File: src/rtl/sysbus_scheduler.sv
// Round-robin arbiter sharing one Sysbus between the icache and dcache.
// Grants one requester, forwards its request or write burst, and routes the 8-beat read response back.
module sysbus_scheduler #(
   parameter int WIDTH     = 64,
   parameter int TAG_WIDTH = 13,
   parameter int BEATS     = 8
) (
   input  logic                 clk,
   input  logic                 reset,
   input  logic                 i_reqcyc,
   input  logic [WIDTH-1:0]     i_req,
   input  logic [TAG_WIDTH-1:0] i_reqtag,
   output logic                 i_reqack,
   output logic                 i_respcyc,
   output logic [WIDTH-1:0]     i_resp,
   output logic [TAG_WIDTH-1:0] i_resptag,
   input  logic                 d_reqcyc,
   input  logic [WIDTH-1:0]     d_req,
   input  logic [TAG_WIDTH-1:0] d_reqtag,
   output logic                 d_reqack,
   output logic                 d_respcyc,
   output logic [WIDTH-1:0]     d_resp,
   output logic [TAG_WIDTH-1:0] d_resptag,
   output logic                 d_writeack,
   output logic                 bus_reqcyc,
   output logic [WIDTH-1:0]     bus_req,
   output logic [TAG_WIDTH-1:0] bus_reqtag,
   input  logic                 bus_reqack,
   input  logic                 bus_respcyc,
   input  logic [WIDTH-1:0]     bus_resp,
   input  logic [TAG_WIDTH-1:0] bus_resptag,
   output logic                 bus_respack
);

   localparam int CNT_W = $clog2(BEATS) + 1;
   localparam logic [CNT_W-1:0] LAST_BEAT = CNT_W'(BEATS - 1);
   localparam logic [CNT_W-1:0] CNT_ONE   = CNT_W'(1);

   typedef enum logic [2:0] {
      S_IDLE, S_I_REQ, S_I_RESP, S_D_REQ, S_D_RESP, S_D_WRITE
   } state_t;

   state_t                 state_q, state_d;
   logic                   last_grant_q, last_grant_d;   // 1 = dcache held the bus last
   logic [CNT_W-1:0]       beat_cnt_q, beat_cnt_d;
   logic                   i_respcyc_q, i_respcyc_d;
   logic [WIDTH-1:0]       i_resp_q, i_resp_d;
   logic [TAG_WIDTH-1:0]   i_resptag_q, i_resptag_d;
   logic                   d_respcyc_q, d_respcyc_d;
   logic [WIDTH-1:0]       d_resp_q, d_resp_d;
   logic [TAG_WIDTH-1:0]   d_resptag_q, d_resptag_d;
   logic                   d_writeack_q, d_writeack_d;
   logic                   req_accept;

   assign req_accept = bus_reqcyc & bus_reqack;

   // Request path is a pure pass-through so the cache sees its ack in the same cycle as the bus.
   always_comb begin
      bus_reqcyc  = 1'b0;
      bus_req     = '0;
      bus_reqtag  = '0;
      i_reqack    = 1'b0;
      d_reqack    = 1'b0;
      bus_respack = 1'b0;
      case (state_q)
         S_I_REQ: begin
            bus_reqcyc = i_reqcyc;
            bus_req    = i_req;
            bus_reqtag = i_reqtag;
            i_reqack   = i_reqcyc & bus_reqack;
         end
         S_D_REQ, S_D_WRITE: begin
            bus_reqcyc = d_reqcyc;
            bus_req    = d_req;
            bus_reqtag = d_reqtag;
            d_reqack   = d_reqcyc & bus_reqack;
         end
         S_I_RESP, S_D_RESP: bus_respack = bus_respcyc;
         default: ;
      endcase
   end

   always_comb begin
      state_d      = state_q;
      last_grant_d = last_grant_q;
      beat_cnt_d   = beat_cnt_q;
      i_respcyc_d  = 1'b0;
      i_resp_d     = '1;
      i_resptag_d  = i_resptag_q;
      d_respcyc_d  = 1'b0;
      d_resp_d     = '1;
      d_resptag_d  = d_resptag_q;
      d_writeack_d = 1'b0;
      case (state_q)
         S_IDLE: begin
            if (i_reqcyc && (!d_reqcyc || last_grant_q)) begin
               state_d      = S_I_REQ;
               last_grant_d = 1'b0;
               beat_cnt_d   = '0;
            end else if (d_reqcyc) begin
               state_d      = d_reqtag[TAG_WIDTH-1] ? S_D_REQ : S_D_WRITE;
               last_grant_d = 1'b1;
               beat_cnt_d   = '0;
            end
         end
         S_I_REQ: begin
            if (req_accept) begin
               state_d    = S_I_RESP;
               beat_cnt_d = '0;
            end
         end
         S_D_REQ: begin
            if (req_accept) begin
               state_d    = S_D_RESP;
               beat_cnt_d = '0;
            end
         end
         S_I_RESP: begin
            if (bus_respcyc) begin
               i_respcyc_d = 1'b1;
               i_resp_d    = bus_resp;
               i_resptag_d = bus_resptag;
               beat_cnt_d  = beat_cnt_q + CNT_ONE;
               if (beat_cnt_q == LAST_BEAT) state_d = S_IDLE;
            end
         end
         S_D_RESP: begin
            if (bus_respcyc) begin
               d_respcyc_d = 1'b1;
               d_resp_d    = bus_resp;
               d_resptag_d = bus_resptag;
               beat_cnt_d  = beat_cnt_q + CNT_ONE;
               if (beat_cnt_q == LAST_BEAT) state_d = S_IDLE;
            end
         end
         S_D_WRITE: begin
            // A dropped d_reqcyc stalls the burst without leaving the grant.
            if (req_accept) begin
               beat_cnt_d = beat_cnt_q + CNT_ONE;
               if (beat_cnt_q == LAST_BEAT) begin
                  state_d      = S_IDLE;
                  d_writeack_d = 1'b1;
               end
            end
         end
         default: state_d = S_IDLE;
      endcase
   end

   always_ff @(posedge clk) begin
      if (reset) begin
         state_q      <= S_IDLE;
         last_grant_q <= 1'b1;
         beat_cnt_q   <= '0;
         i_respcyc_q  <= 1'b0;
         i_resp_q     <= '1;
         i_resptag_q  <= '0;
         d_respcyc_q  <= 1'b0;
         d_resp_q     <= '1;
         d_resptag_q  <= '0;
         d_writeack_q <= 1'b0;
      end else begin
         state_q      <= state_d;
         last_grant_q <= last_grant_d;
         beat_cnt_q   <= beat_cnt_d;
         i_respcyc_q  <= i_respcyc_d;
         i_resp_q     <= i_resp_d;
         i_resptag_q  <= i_resptag_d;
         d_respcyc_q  <= d_respcyc_d;
         d_resp_q     <= d_resp_d;
         d_resptag_q  <= d_resptag_d;
         d_writeack_q <= d_writeack_d;
      end
   end

   assign i_respcyc  = i_respcyc_q;
   assign i_resp     = i_resp_q;
   assign i_resptag  = i_resptag_q;
   assign d_respcyc  = d_respcyc_q;
   assign d_resp     = d_resp_q;
   assign d_resptag  = d_resptag_q;
   assign d_writeack = d_writeack_q;

endmodule

File: config.mk
export PLATFORM = asap7
export DESIGN_NAME = sysbus_scheduler
export DESIGN_NICKNAME = d
export VERILOG_FILES = /design/src/rtl/sysbus_scheduler.sv
export SDC_FILE = /design/constraint.sdc
export NUM_CORES = 1
export LEC_CHECK = 0
export BUFFER_PORTS_ARGS = -buffer_cell BUFx3_ASAP7_75t_R
export CAP_MARGIN = 20
export CORE_MARGIN = 1.2
export CORE_UTILIZATION = 44
export CORNER = BC
export CTS_CLUSTER_DIAMETER = 8
export DETAILED_ROUTE_END_ITERATION = 8
export PLACE_DENSITY = 0.82
export SYNTH_ARGS = -nofsm -noshare
export SYNTH_HDL_FRONTEND = slang
export SYNTH_SLANG_ARGS = --single-unit
File: constraint.sdc
# times in ps, capacitances in fF
create_clock -name clk -period 280 [get_ports clk]
set_input_delay 42 -clock clk [delete_from_list [all_inputs] [get_ports clk]]
set_output_delay 42 -clock clk [all_outputs]
set_load 1 [all_outputs]
## Yosys cells after proc, flatten, opt, wreduce, memory -nomap -nowiden

Cells that the tools add are included.

- Bits in registers: 165
- Input port bits: 237
- Output and inout bits: 238
- Word-level logic and storage cells: 73

- Add/sub/neg operators: 1
- Eq/ne operators: 12
- Multiplexer cells: 26
- Bitwise gates (word level): 7
- Reductions and logical operators: 17

Operators by type and width:

| kind | count |
|---|---|
| case mux 64 bit (2 select lines) | 1 |
| two-way mux 64 bit | 1 |
| case mux 13 bit (2 select lines) | 1 |
| two-way mux 3 bit | 8 |
| two-way mux 4 bit | 5 |
| case mux 4 bit (4 select lines) | 1 |
| case mux 3 bit (5 select lines) | 1 |
| AND reduction 5 bit | 2 |
| OR reduction 2 bit | 5 |
| two-way mux 1 bit | 7 |
| equality test 3 x 2 -> 1 bit (second input constant) | 2 |
| equality test 3 bit (second input constant) | 2 |
| inequality test 2 bit (second input constant) | 3 |
| AND reduction 2 bit | 3 |
| adder 4 x 1 -> 4 bit (second input constant) | 1 |
| equality test 4 x 3 -> 1 bit (second input constant) | 1 |
| inequality test 2 x 1 -> 1 bit (second input constant) | 2 |
| NOT 1 bit | 4 |
| nonzero test 4 bit | 1 |
| bitwise AND 1 bit | 3 |
| equality test 3 x 1 -> 1 bit (second input constant) | 1 |
| logical NOT 3 bit | 1 |
| inequality test 3 bit (second input constant) | 1 |
| OR reduction 3 bit | 1 |
| other kinds (5) | 5 |

## Depth between registers and ports, before layout

Gate-level depths: netlist of the first run.

- Depth in word-level cells: 6
- Depth in mapped cells: 7
- Gate-level depth less buffers: 5

## Worst setup path before layout of the first run

No wires, ideal clock.

- Path kind: register -> output
- Start: register state_q[2]
- End: output port bus_req[44]
- Data arrival time: 173.1 ps
- Data required time: 238.0 ps
- Path slack: 64.9 ps
- Cell stages (with the launch flop): 6
- Path buffers: 3
- Cell sequence: DFFHQNx1 BUFx2 AND3x1 BUFx2 BUFx2 AO32x1

- Cells in the longest elaborated chain, start to end: 3
- Elaborated cells on any way between the ends: 5
- Those cells by class: eq/ne (3); mux (1); reduce/logical (1)

Ends and longest elaborated chain:

| element | RTL line | source |
|---|---|---|
| start: declaration | 43 | `state_t state_q, state_d;` |
| start signal: assignment | 163 | `state_q <= state_d;` |
| equality test 3 bit or equality test 3 x 2 -> 1 bit (tied branches) | 65 | `case (state_q)` |
| OR reduction 2 bit | 65 |  |
| case mux 64 bit (2 select lines) * | 65 |  |
| end: declaration | 26 | `output logic [WIDTH-1:0] bus_req,` |

Every way passes the cells marked *; elsewhere a longest branch is shown, timed or not.

## Final worst setup path of the first run

- Start: register state_q[2]
- End: output port bus_req[2]

The elaborated chain is that of the path after synthesis.

==> summary.txt, run 1 <==
Status
  • Outcome: finished with violations
  • Failing checks: negative setup slack

Place
  • DP Area: 134 µm²
  • HPWL Detailed: 2430 µm
  • Gpl congestion: 0.616
  • Port-buffer cells: 474

Clock tree
  • CTS sink cnt: 165
  • Clock Path Buffers: 2
  • Clk pin slew, worst setup/hold paths: 14 ps
  • Root buf cell: BUFx4
  • CTS buffer count: 17
  • CTS tree: built
  • Clock latency on the worst-skew pair: 62 ps
  • H-tree depth: 4

Detailed routing
  • WL per Instance: 2.36 µm
  • Detail Route Antenna Nets: 0
  • Routed WL: 3240 µm
  • Post-DR vias/cell: 6.58
  • # DRC: 0
  • M4 wire len: 567 µm
  • M3 routed WL: 1470 µm
  • Wl on M2: 933 µm
  • TritonRoute pass-1 iters: 6
  • Iter 0 DRT Violations: 230
  • Via Count: 9009

Worst setup path
  • Reg-to-Reg Start: state_q[1]
  • Worst R2R Setup Slack: 48 ps
  • Crit end category: output port
  • Worst R2R End: state_q[1]
  • Worst setup SP type: flip-flop
  • Critical Path RT: 238 ps
  • Worst Path Arrival: 241 ps
  • Critical path class: reg2out
  • CP max FO: 79
  • Worst-case reg-to-reg path depth: 7

Layout
  • FILL cells: 920
  • Final net count: 1487
  • Antenna cells: 0
  • Area Overhead vs Synth: 60.0%
  • Design area: 147 µm²
  • Area occupied by multi-input gates: 32.3 µm²
  • Share of cells above drive strength 1: 56.5%
  • Sequential cell area: 48.1 µm²

Power
  • Leak Pwr: 108 nW
  • P per Cell Area: 21800 nW/µm²
  • Peak VDD IR: 0.00748 V

Yosys
  • Async S/R FF share, synth: 0%
  • Warnings from Yosys: 1
  • Mapped cell area: 92.1 µm²
  • Yosys top cell by area: DFFHQNx1
  • Ranking of synthesized cells by area: DFFHQNx1 52%, AO32x1 10%, INVx1 8.1%, OR3x1 6.8%, OR2x2 6.4%
  • Post-synth top cells: 171 x INVx1, 165 x DFFHQNx1, 81 x AO32x1
  • Yosys cell types: 24
  • Most common cell in the netlist: INVx1
  • Top_reg_cell synth: DFFHQNx1
  • Synth Instances: 717
  • Post-synth top area share: 52.2%
  • Mapped Avg Cell Area: 0.129 µm²
  • Syn_nets: 954
  • Synth Register Bits: 165
  • Register area share after synthesis: 52.2%

Die
  • Chip height: 16.9 µm
  • Die ar.: 285 µm²
  • Row cnt: 53
  • Core Region: 206 µm²
  • Starting Density: 44.7%
  • Die W: 16.9 µm
  • IO Pins: 475

STA
  • Slew Limit Fails: 0
  • Final Hold Vio Count: 0
  • Tmin final: 283 ps
  • Period utilisation layout: 101%
  • Worst-Margin Slew: 140 ps
  • Skew final: 4.07 ps
  • WHS: 3.16 ps
  • Achievable Freq: 3540 MHz
  • # setup viols final: 1
  • Slew headroom: 56.3%
  • RSZ-0062 raised after global routing: true
  • Setup_tns: -2.65 ps
  • PnR worst setup slack: -2.65 ps

Global route
  • Gr ovfl total: 0
  • Total global-route track usage: 13.4%
  • Vias in the first global route: 8774
  • Largest net degree at the start of global routing: 82
  • Global-route wire length before repair: 4730 µm

Min path
  • HP Class: in2reg
  • Hold path startpoint: bus_resp[44]
  • Hold endpoint: d_resp[44]
  • Worst Hold Depth: 3

Flow run
  • Max Cap Viol: 0
-- cells by family after synthesis --
logic type      share of synthesized area, %
buf+inv                                 12.9
simple gates                            18.1
flops                                   52.2
compound gates                          16.5
xor+xnor                               0.174
-- through the flow --
stage / setup slack (ps) / total power [W] / util (%) / cells
after CTS: 0.884 / 0.00319 / 71.2 / 1363
after global placement: 55.2 / 0.00231 / 64.9 / 1252
after global routing: -1.31 / 0.00330 / 71.4 / 1369
after floorplan: 64.9 / 0.00183 / - / 717
final: -2.65 / 0.00322 / 71.4 / 1369
after detailed placement: 53.2 / 0.00232 / 64.9 / 1252
-- routing by layer --
layer	GRT usage (%)	part of all wire, %
M7	0	0
M6	0.375	0.28
M5	6.59	7.9
M4	9.20	18
M3	26.1	45
M2	23.7	29
-- cell usage in the layout, fill, tap and decap left out, drive strengths merged --
master	n
OA21	4
INV	179
CKINVDC	7
AOI221	1
AOI211	1
OR3	72
NAND2	28
AND3	9
NOR3	2
AND4	1
OR5	1
AO21	8
AND2	1
OAI21	3
OR4	5
DFFHQN	165
OA31	1
OA211	32
NOR2	2
OR2	67
BUF	591
XOR2	2
AO32	81
-- power breakdown --
part	total (W)	switching [W]	internal, W	leakage, nW
Sequential	0.00106	0.0000408	0.00102	22.0
Clock	0.000859	0.000408	0.000451	5.14
Combinational	0.00130	0.000599	0.000705	81.3
Total	0.00322	0.00105	0.00217	108
-- repair_timing --
item,4_1_cts,5_1_grt
setup endpoints to repair,20,73
cloned,1,0
pin swaps,1,2
endpoints found under the hold margin,154,1
setup buffers,1,5
hold buffers,77,1
gates resized for setup,2,4
-- worst max path at each step --
stage | startpoint | end | slack, ps | cells past startpoint
global route | state_q[2] | bus_req[2] | -1 | 5
finish | state_q[2] | bus_req[2] | -3 | 5
floorplan | state_q[2] | bus_req[44] | 65 | 5
CTS | state_q[1] | bus_req[2] | 0.9 | 4
detailed placement | state_q[1] | state_q[1] | 53 | 6
global placement | state_q[1] | state_q[1] | 55 | 6
-- sequential cells by signal, indices dropped and copies added, names as in the netlist --
name          count
d_resp           64
d_respcyc         1
d_writeack        1
d_resptag        13
i_resp           64
beat_cnt_q        4
i_resptag        13
i_respcyc         1
last_grant_q      1
state_q           3
-- final cells by class --
cell class / instances / area share, %
Timing Repair Buffer: 572 / 33.5
Sequential cell: 165 / 32.7
Multi-Input combinational cell: 321 / 21.9
Inverter: 173 / 5.15
Clock buffer: 19 / 2.74
Tap cell: 106 / 2.10
Clock inverter: 13 / 1.95
-- worst max-delay path, stage by stage (launching register included) --
cell and delay [ps]:
DFFHQNx1 42, BUFx6f 16, AND3x1 14, BUFx10 23, AO32x1 43, BUFx3 15
No activity file was read; power rests on OpenSTA's default activity.
==> run 2: changes to the inputs <==
--- a/config.mk
+++ b/config.mk
@@ -5,10 +5,11 @@
 export SDC_FILE = /design/constraint.sdc
 export NUM_CORES = 1
 export LEC_CHECK = 0
+export ABC_AREA = 1
 export BUFFER_PORTS_ARGS = -buffer_cell BUFx3_ASAP7_75t_R
 export CAP_MARGIN = 20
 export CORE_MARGIN = 1.2
-export CORE_UTILIZATION = 44
+export CORE_UTILIZATION = 45
 export CORNER = BC
 export CTS_CLUSTER_DIAMETER = 8
 export DETAILED_ROUTE_END_ITERATION = 8
==> run 2 against run 1 <==
Compared with the run above: the run still ends with negative setup slack unresolved; combinational power rose by 12%; cell area up 4.4%; die area increased by 4.3%; clock-buffer cell count up 1; power rose by 3.2%; synthesized cell count up 11%; critical path type unchanged; critical endpoint is now bus_req[61]; largest cell class unchanged.
==> summary.txt, run 2 <==
Status
  • Outcome: finished with violations
  • Failing checks: negative setup slack

Yosys
  • Yosys top cell by area: DFFHQNx1
  • Post-synth top cells: 234 x INVx1, 165 x DFFHQNx1, 152 x NAND2x1
  • Syn_nets: 1031 (+8.1%)
  • Mapped Avg Cell Area: 0.125 µm² (-3.0%)
  • Top_reg_cell synth: DFFHQNx1
  • Register area share after synthesis: 48.6% (-3.6 points)
  • Warnings from Yosys: 1 (unchanged)
  • Async S/R FF share, synth: 0% (unchanged)
  • Yosys cell types: 32 (+33%)
  • Mapped cell area: 99.0 µm² (+7.4%)
  • Synth Register Bits: 165 (unchanged)
  • Most common cell in the netlist: INVx1
  • Post-synth top area share: 48.6% (-3.6 points)
  • Ranking of synthesized cells by area: DFFHQNx1 49%, NAND2x1 13%, INVx1 10%, AO32x1 9.2%, OA211x2 3.2%
  • Synth Instances: 794 (+11%)

STA
  • Skew final: 4.73 ps (+0.662 ps)
  • Final Hold Vio Count: 0 (unchanged)
  • Achievable Freq: 3480 MHz (-1.6%)
  • # setup viols final: 20 (+19)
  • Setup_tns: -62.2 ps (-59.6 ps)
  • Slew headroom: 59.1% (+2.8 points)
  • Period utilisation layout: 103% (+1.6 points)
  • Worst-Margin Slew: 131 ps (-9.07 ps)
  • PnR worst setup slack: -7.26 ps (-4.62 ps)
  • Slew Limit Fails: 0 (unchanged)
  • RSZ-0062 raised after global routing: true
  • Tmin final: 287 ps (+4.62 ps)

Power
  • Seq pwr share: 31.3% (-1.5 points)
  • Pint: 0.00218 W (+0.51%)
  • Peak VDD IR: 0.00661 V (-12%)
  • Sw frac: 34.3% (+1.8 points)
  • Clock Power Share: 25.1% (-1.6 points)
  • P per Cell Area: 21600 nW/µm² (-1.2%)
  • Switch Pwr: 0.00114 W (+8.7%)
  • Overall power: 0.00332 W (+3.2%)
  • Leak Pwr: 112 nW (+3.2%)
  • Combinational power share: 43.6% (+3.1 points)

Layout
  • Most frequent cells in the layout: 495 x BUFx3, 232 x INVx1, 162 x DFFHQNx1
  • FILL cells: 999 (+8.6%)
  • Final net count: 1581 (+6.3%)
  • Non-Filler Instances: 1465 (+7.0%)
  • Area Overhead vs Synth: 55.5%
  • Share of cells above drive strength 1: 49.2% (-7.4 points)
  • Most common cell after layout, fill and taps aside: BUFx3
  • Antenna cells: 0 (unchanged)

Global route
  • Largest net degree at the start of global routing: 84 (+2.4%)
  • Vias in the first global route: 8896 (+1.4%)
  • Global-route wire length before repair: 4780 µm (+1.1%)
  • Gr ovfl total: 0 (unchanged)
  • Total global-route track usage: 12.8% (-0.55 points)

Worst setup path
  • Worst R2R End: state_q[1]
  • Worst R2R Setup Slack: 42 ps (-5 ps)
  • Crit end category: output port
  • CP max FO: 83 (+5.1%)
  • Worst Path Arrival: 245 ps (+5 ps)
  • Reg-to-Reg Start: state_q[2]
  • Worst-case reg-to-reg path depth: 6 (-1)
  • Worst setup SP type: flip-flop
  • Critical path class: reg2out
  • Critical Path RT: 238 ps (about the same)

Clock tree
  • Root buf cell: BUFx4
  • CTS buffer count: 17 (unchanged)
  • Clock latency on the worst-skew pair: 63 ps (about the same)
  • Clock Path Buffers: 2 (unchanged)
  • CTS tree: built
  • Clk pin slew, worst setup/hold paths: 14 ps (about the same)
  • H-tree depth: 4 (unchanged)
  • CTS sink cnt: 165 (unchanged)

Detailed routing
  • TritonRoute pass-1 iters: 4 (-2)
  • Iter 0 DRT Violations: 245 (+6.5%)
  • WL per Instance: 2.21 µm (-6.4%)
  • Detail Route Antenna Nets: 0 (unchanged)
  • Via Count: 9232 (+2.5%)
  • # DRC: 0 (unchanged)
  • Post-DR vias/cell: 6.30 (-4.2%)
  • Routed WL: 3240 µm (+0.12%)

Die
  • Row cnt: 54 (+1.9%)
  • Chip height: 17.2 µm (+2.1%)
  • Die W: 17.2 µm (+2.1%)
  • Starting Density: 46.0% (+1.4 points)
  • IO Pins: 475 (unchanged)
  • Die ar.: 297 µm² (+4.3%)
  • Core Region: 215 µm² (+4.2%)

Min path
  • HP Class: in2reg
  • Worst Hold Depth: 4 (+1)
  • Hold path startpoint: bus_resp[39]
  • Hold endpoint: i_resp[39]

Place
  • Placed insts: 1343 (+7.3%)
  • Gpl congestion: 0.666 (+8.1%)
  • Port-buffer cells: 474 (unchanged)
  • HPWL Detailed: 2550 µm (+4.7%)

Flow run
  • Max Cap Viol: 0 (unchanged)
run 2: cell types whose count changed in the layout (fill, tap and decap cells not counted), moves of 5 or more:
cell,delta
NAND2x1,+123
NOR2x1,+14
OR5x1,+11
OR2x2,-67
OR3x1,-70
BUFx3,+9
INVx1,+61
NAND3x1,+7
AND3x1,-5
AOI21x1,+12
OA211x2,-5
run 2: how the worst max path moves through the flow:
stage / start / to / cells past startpoint
2_1_floorplan: state_q[1] / bus_req[34] / 5
3_3_place_gp: state_q[1] / state_q[1] / 6
3_5_place_dp: state_q[1] / state_q[2] / 6
4_1_cts: state_q[2] / bus_reqtag[2] / 5
5_1_grt: state_q[2] / bus_req[5] / 6
6_report: state_q[2] / bus_req[61] / 5
run 2: repair_timing:
| item | in CTS | in global routing |
|---|---|---|
| hold buffers | 78 | 0 |
| gates resized for setup | 11 | 11 |
| setup endpoints to repair | 80 | 75 |
| pin swaps | 2 | 5 |
| gates cloned | 0 | 2 |
| endpoints found under the hold margin | 147 | 0 |
| setup buffers | 2 | 8 |
run 2: cell type report:
| cell class | count | area, µm² | share of cell area [%] |
|---|---|---|---|
| Timing Repair Buffer | 584 | 50.7 | 33.0 |
| Sequential cell | 165 | 48.2 | 31.3 |
| Multi-Input combinational cell | 338 | 35.1 | 22.8 |
| Inverter | 238 | 10.6 | 6.89 |
| Clock buffer | 20 | 4.07 | 2.64 |
| Tap cell | 108 | 3.15 | 2.05 |
| Clock inverter | 12 | 2.10 | 1.36 |
run 2: stage by stage:
| stage | hold WS [ps] | util [%] | area (µm²) | setup slack, ps |
|---|---|---|---|---|
| 3_3_place_gp | 48.8 | 65.3 | 140 | 30.2 |
| 6_report | 3.09 | 71.6 | 154 | -7.26 |
| 2_1_floorplan | 45.4 | - | 99.0 | 70.7 |
| 4_1_cts | 2.08 | 71.0 | 153 | 1.58 |
| 5_1_grt | 0.324 | 71.6 | 154 | 0.531 |
| 3_5_place_dp | 49.0 | 65.3 | 140 | 29.0 |
run 2: power by group through the flow:
| stage | combinational, W | clock (W) | sequential, W |
|---|---|---|---|
| 2_1_floorplan | 0.000873 | 0 | 0.00106 |
| 3_3_place_gp | 0.00134 | 0 | 0.00108 |
| 3_5_place_dp | 0.00134 | 0 | 0.00108 |
| 4_1_cts | 0.00138 | 0.000836 | 0.00105 |
| 5_1_grt | 0.00150 | 0.000862 | 0.00104 |
| 6_report | 0.00145 | 0.000833 | 0.00104 |
run 2: cells by family after synthesis:
| logic type | share of synthesized area, % |
|---|---|
| AND/OR/NAND/NOR | 19.6 |
| buffers and inverters | 16.0 |
| AO/OA/AOI/OAI | 15.5 |
| XOR/XNOR | 0.324 |
| flip-flops | 48.6 |
run 2: critical path, stage by stage, from the launching register on:
cell and delay (ps):
DFFHQNx2 46, BUFx6f 15, NAND2x2 7, BUFx6f 19, AO32x1 42, BUFx3 15
run 2: metal layers:
metal	track usage, %	routed length, µm
M2	22.5	934
M3	25.2	1490
M4	8.30	518
M5	7.02	290
M6	0	0
M7	0	0
==> run 3: changes to the inputs <==
--- a/config.mk
+++ b/config.mk
@@ -14,6 +14,7 @@
 export CTS_CLUSTER_DIAMETER = 8
 export DETAILED_ROUTE_END_ITERATION = 8
 export PLACE_DENSITY = 0.82
+export SETUP_SLACK_MARGIN = 15.0
 export SYNTH_ARGS = -nofsm -noshare
 export SYNTH_HDL_FRONTEND = slang
 export SYNTH_SLANG_ARGS = --single-unit
==> run 3 against run 2 <==
Compared with the run above: clock-buffer cell count unchanged; critical endpoint is now bus_reqtag[2]; sequential share of layout area decreased by 0.40 points; largest power group unchanged; combinational power increased by 9%; first-iteration DRC count decreased by 15%; utilization increased by 0.92 points; clock power about the same; non-clock buffer count increased by 11; global-route usage increased by 0.43 points; power increased by 4.0%; cell area increased by 1.3%; critical path type unchanged; the flow now finishes without violations.
==> summary.txt, run 3 (same netlist as run 2, synthesis figures left out) <==
Detailed routing
  • WL per Instance: 2.28 µm (+3.1%)
  • Post-DR vias/cell: 6.32 (+0.24%)
  • Via Count: 9324 (+1.0%)
  • Routed WL: 3370 µm (+3.9%)
  • Detail Route Antenna Nets: 0 (unchanged)
  • # DRC: 0 (unchanged)
  • TritonRoute pass-1 iters: 4 (unchanged)
  • Iter 0 DRT Violations: 209 (-15%)

Die
  • IO Pins: 475 (unchanged)
  • Die ar.: 297 µm² (unchanged)
  • Row cnt: 54 (unchanged)
  • Chip height: 17.2 µm (unchanged)
  • Starting Density: 46.0% (unchanged)
  • Core Region: 215 µm² (unchanged)
  • Die W: 17.2 µm (unchanged)

Layout
  • FILL cells: 1009 (+1.0%)
  • Most common cell after layout, fill and taps aside: BUFx3
  • Antenna cells: 0 (unchanged)
  • Share of cells above drive strength 1: 49.6% (+0.48 points)
  • Most frequent cells in the layout: 495 x BUFx3, 233 x INVx1, 162 x DFFHQNx1
  • Post-layout util: 72.5% (+0.92 points)
  • Area Overhead vs Synth: 57.5%
  • Final net count: 1592 (+0.70%)

Global route
  • M2 Use GR: 23.5% (+0.96 points)
  • Global-route wire length before repair: 4920 µm (+2.7%)
  • Global-route M4 utilization: 8.12% (-0.18 points)
  • Largest net degree at the start of global routing: 84 (unchanged)
  • Vias in the first global route: 8973 (+0.87%)
  • M3 Resource Use GR: 26.3% (+1.1 points)
  • Total global-route track usage: 13.2% (+0.43 points)
  • Gr ovfl total: 0 (unchanged)
  • Grt peak-use layer: M3

Min path
  • Worst Hold Depth: 4 (unchanged)
  • Hold endpoint: i_resp[39]
  • HP Class: in2reg
  • Hold path startpoint: bus_resp[39]

Worst setup path
  • Worst Path Arrival: 235 ps (-10 ps)
  • Crit-path cells: NAND2x2, BUFx12f, AO32x1, BUFx3
  • Crit end category: output port
  • Worst setup SP type: flip-flop
  • Critical Path RT: 238 ps (about the same)
  • Critical Path Max Stage Delay: 53 ps (+7 ps)
  • Worst R2R Setup Slack: 55 ps (+13 ps)
  • Reg-to-Reg Start: state_q[1]
  • Critical path depth: 4 (-1)
  • Critical path class: reg2out
  • Worst-case reg-to-reg path depth: 5 (-1)
  • CP max FO: 83 (unchanged)
  • Crit-path slowest cell: DFFHQNx2
  • Worst R2R End: state_q[2]
  • WP buf/inv: 2 (-1)
  • Cell family with most CP delay: flip-flops

STA
  • Final Hold Vio Count: 0 (unchanged)
  • Slew Limit Fails: 0 (unchanged)
  • # setup viols final: 0 (-100%)
  • PnR worst setup slack: 2.84 ps (+10.1 ps)
  • Slew headroom: 68.4% (+9.2 points)
  • RSZ-0062 raised after global routing: true
  • WHS: 3.10 ps (+0.00674 ps)
  • Period utilisation layout: 99.0% (-3.6 points)
  • Skew final: 4.41 ps (-0.319 ps)
  • Tmin final: 277 ps (-10.1 ps)
  • Achievable Freq: 3610 MHz (+3.6%)
  • Worst-Margin Slew: 101 ps (-29.6 ps)

Place
  • Gpl congestion: 0.666 (unchanged)
  • Port-buffer cells: 474 (unchanged)
  • Place WS: 29.0 ps (unchanged)
  • HPWL Detailed: 2550 µm (unchanged)

Clock tree
  • Clk pin slew, worst setup/hold paths: 14 ps (about the same)
  • H-tree depth: 4 (unchanged)
  • CTS buffer count: 17 (unchanged)
  • Clock Path Buffers: 2 (unchanged)
  • CTS sink cnt: 165 (unchanged)
  • Clock latency on the worst-skew pair: 62 ps (about the same)
  • CTS tree: built
  • Root buf cell: BUFx4

Power
  • Overall power: 0.00346 W (+4.0%)
  • P per Cell Area: 22200 nW/µm² (+2.7%)
  • Leak Pwr: 114 nW (+1.9%)
  • Peak VDD IR: 0.00760 V (+15%)

Flow run
  • Max Cap Viol: 0 (unchanged)

Status
  • Outcome: complete, no violations
[run 3: worst max path at each step]
stage	startpoint	end	slack [ps]
floorplan	state_q[1]	bus_req[34]	71
global placement	state_q[1]	state_q[1]	30
detailed placement	state_q[1]	state_q[2]	29
CTS	state_q[2]	bus_reqtag[2]	13
global route	state_q[1]	bus_reqtag[2]	-10
finish	state_q[1]	bus_reqtag[2]	3
[run 3: layer usage]
| metal | vias to the layer above | wire length [µm] |
|---|---|---|
| M2 | 4559 | 976 |
| M1 | 3594 | - |
| M4 | 259 | 523 |
| M5 | 0 | 297 |
| M7 | - | 0 |
| M3 | 912 | 1570 |
| M6 | 0 | 0 |
[run 3: worst reg2reg max path: stages (launching register included)]
cell      delay (ps)
DFFHQNx2          53
NAND2x2           21
BUFx12f           20
AOI221x1          89
OAI21x1           26
AOI21x1           11
[run 3: metrics by stage]
step	TNS (ps)	instances	cell area, µm²
final	0	1476	156
after global routing	-42.3	1476	156
after CTS	0	1466	154
after detailed placement	0	1343	140
after global placement	0	1343	140
after floorplan	0	794	99.0
[run 3: cell type report]
type                       instances  area, µm²  share of cell area, %
inverter                         238       10.6                   6.80
clock inverter                    12       2.10                   1.35
multi-input combinational        338       35.2                   22.6
tap                              108       3.15                   2.02
clock buffer                      20       4.07                   2.61
sequential                       165       48.2                   30.9
timing repair buffer             595       52.6                   33.7
[run 3: what timing repair did]
action,4_1_cts,5_1_grt
endpoints found under the setup margin,80,81
endpoints found under the hold margin,147,0
setup buffers,5,7
hold buffers,78,0
gates cloned,8,3
pin swaps,2,4
gates resized for setup,30,23
[run 3: where the power goes]
group	switching, W	internal, W
logic	0.000765	0.000815
clock network	0.000389	0.000444
registers	0.0000345	0.00101
total	0.00119	0.00227
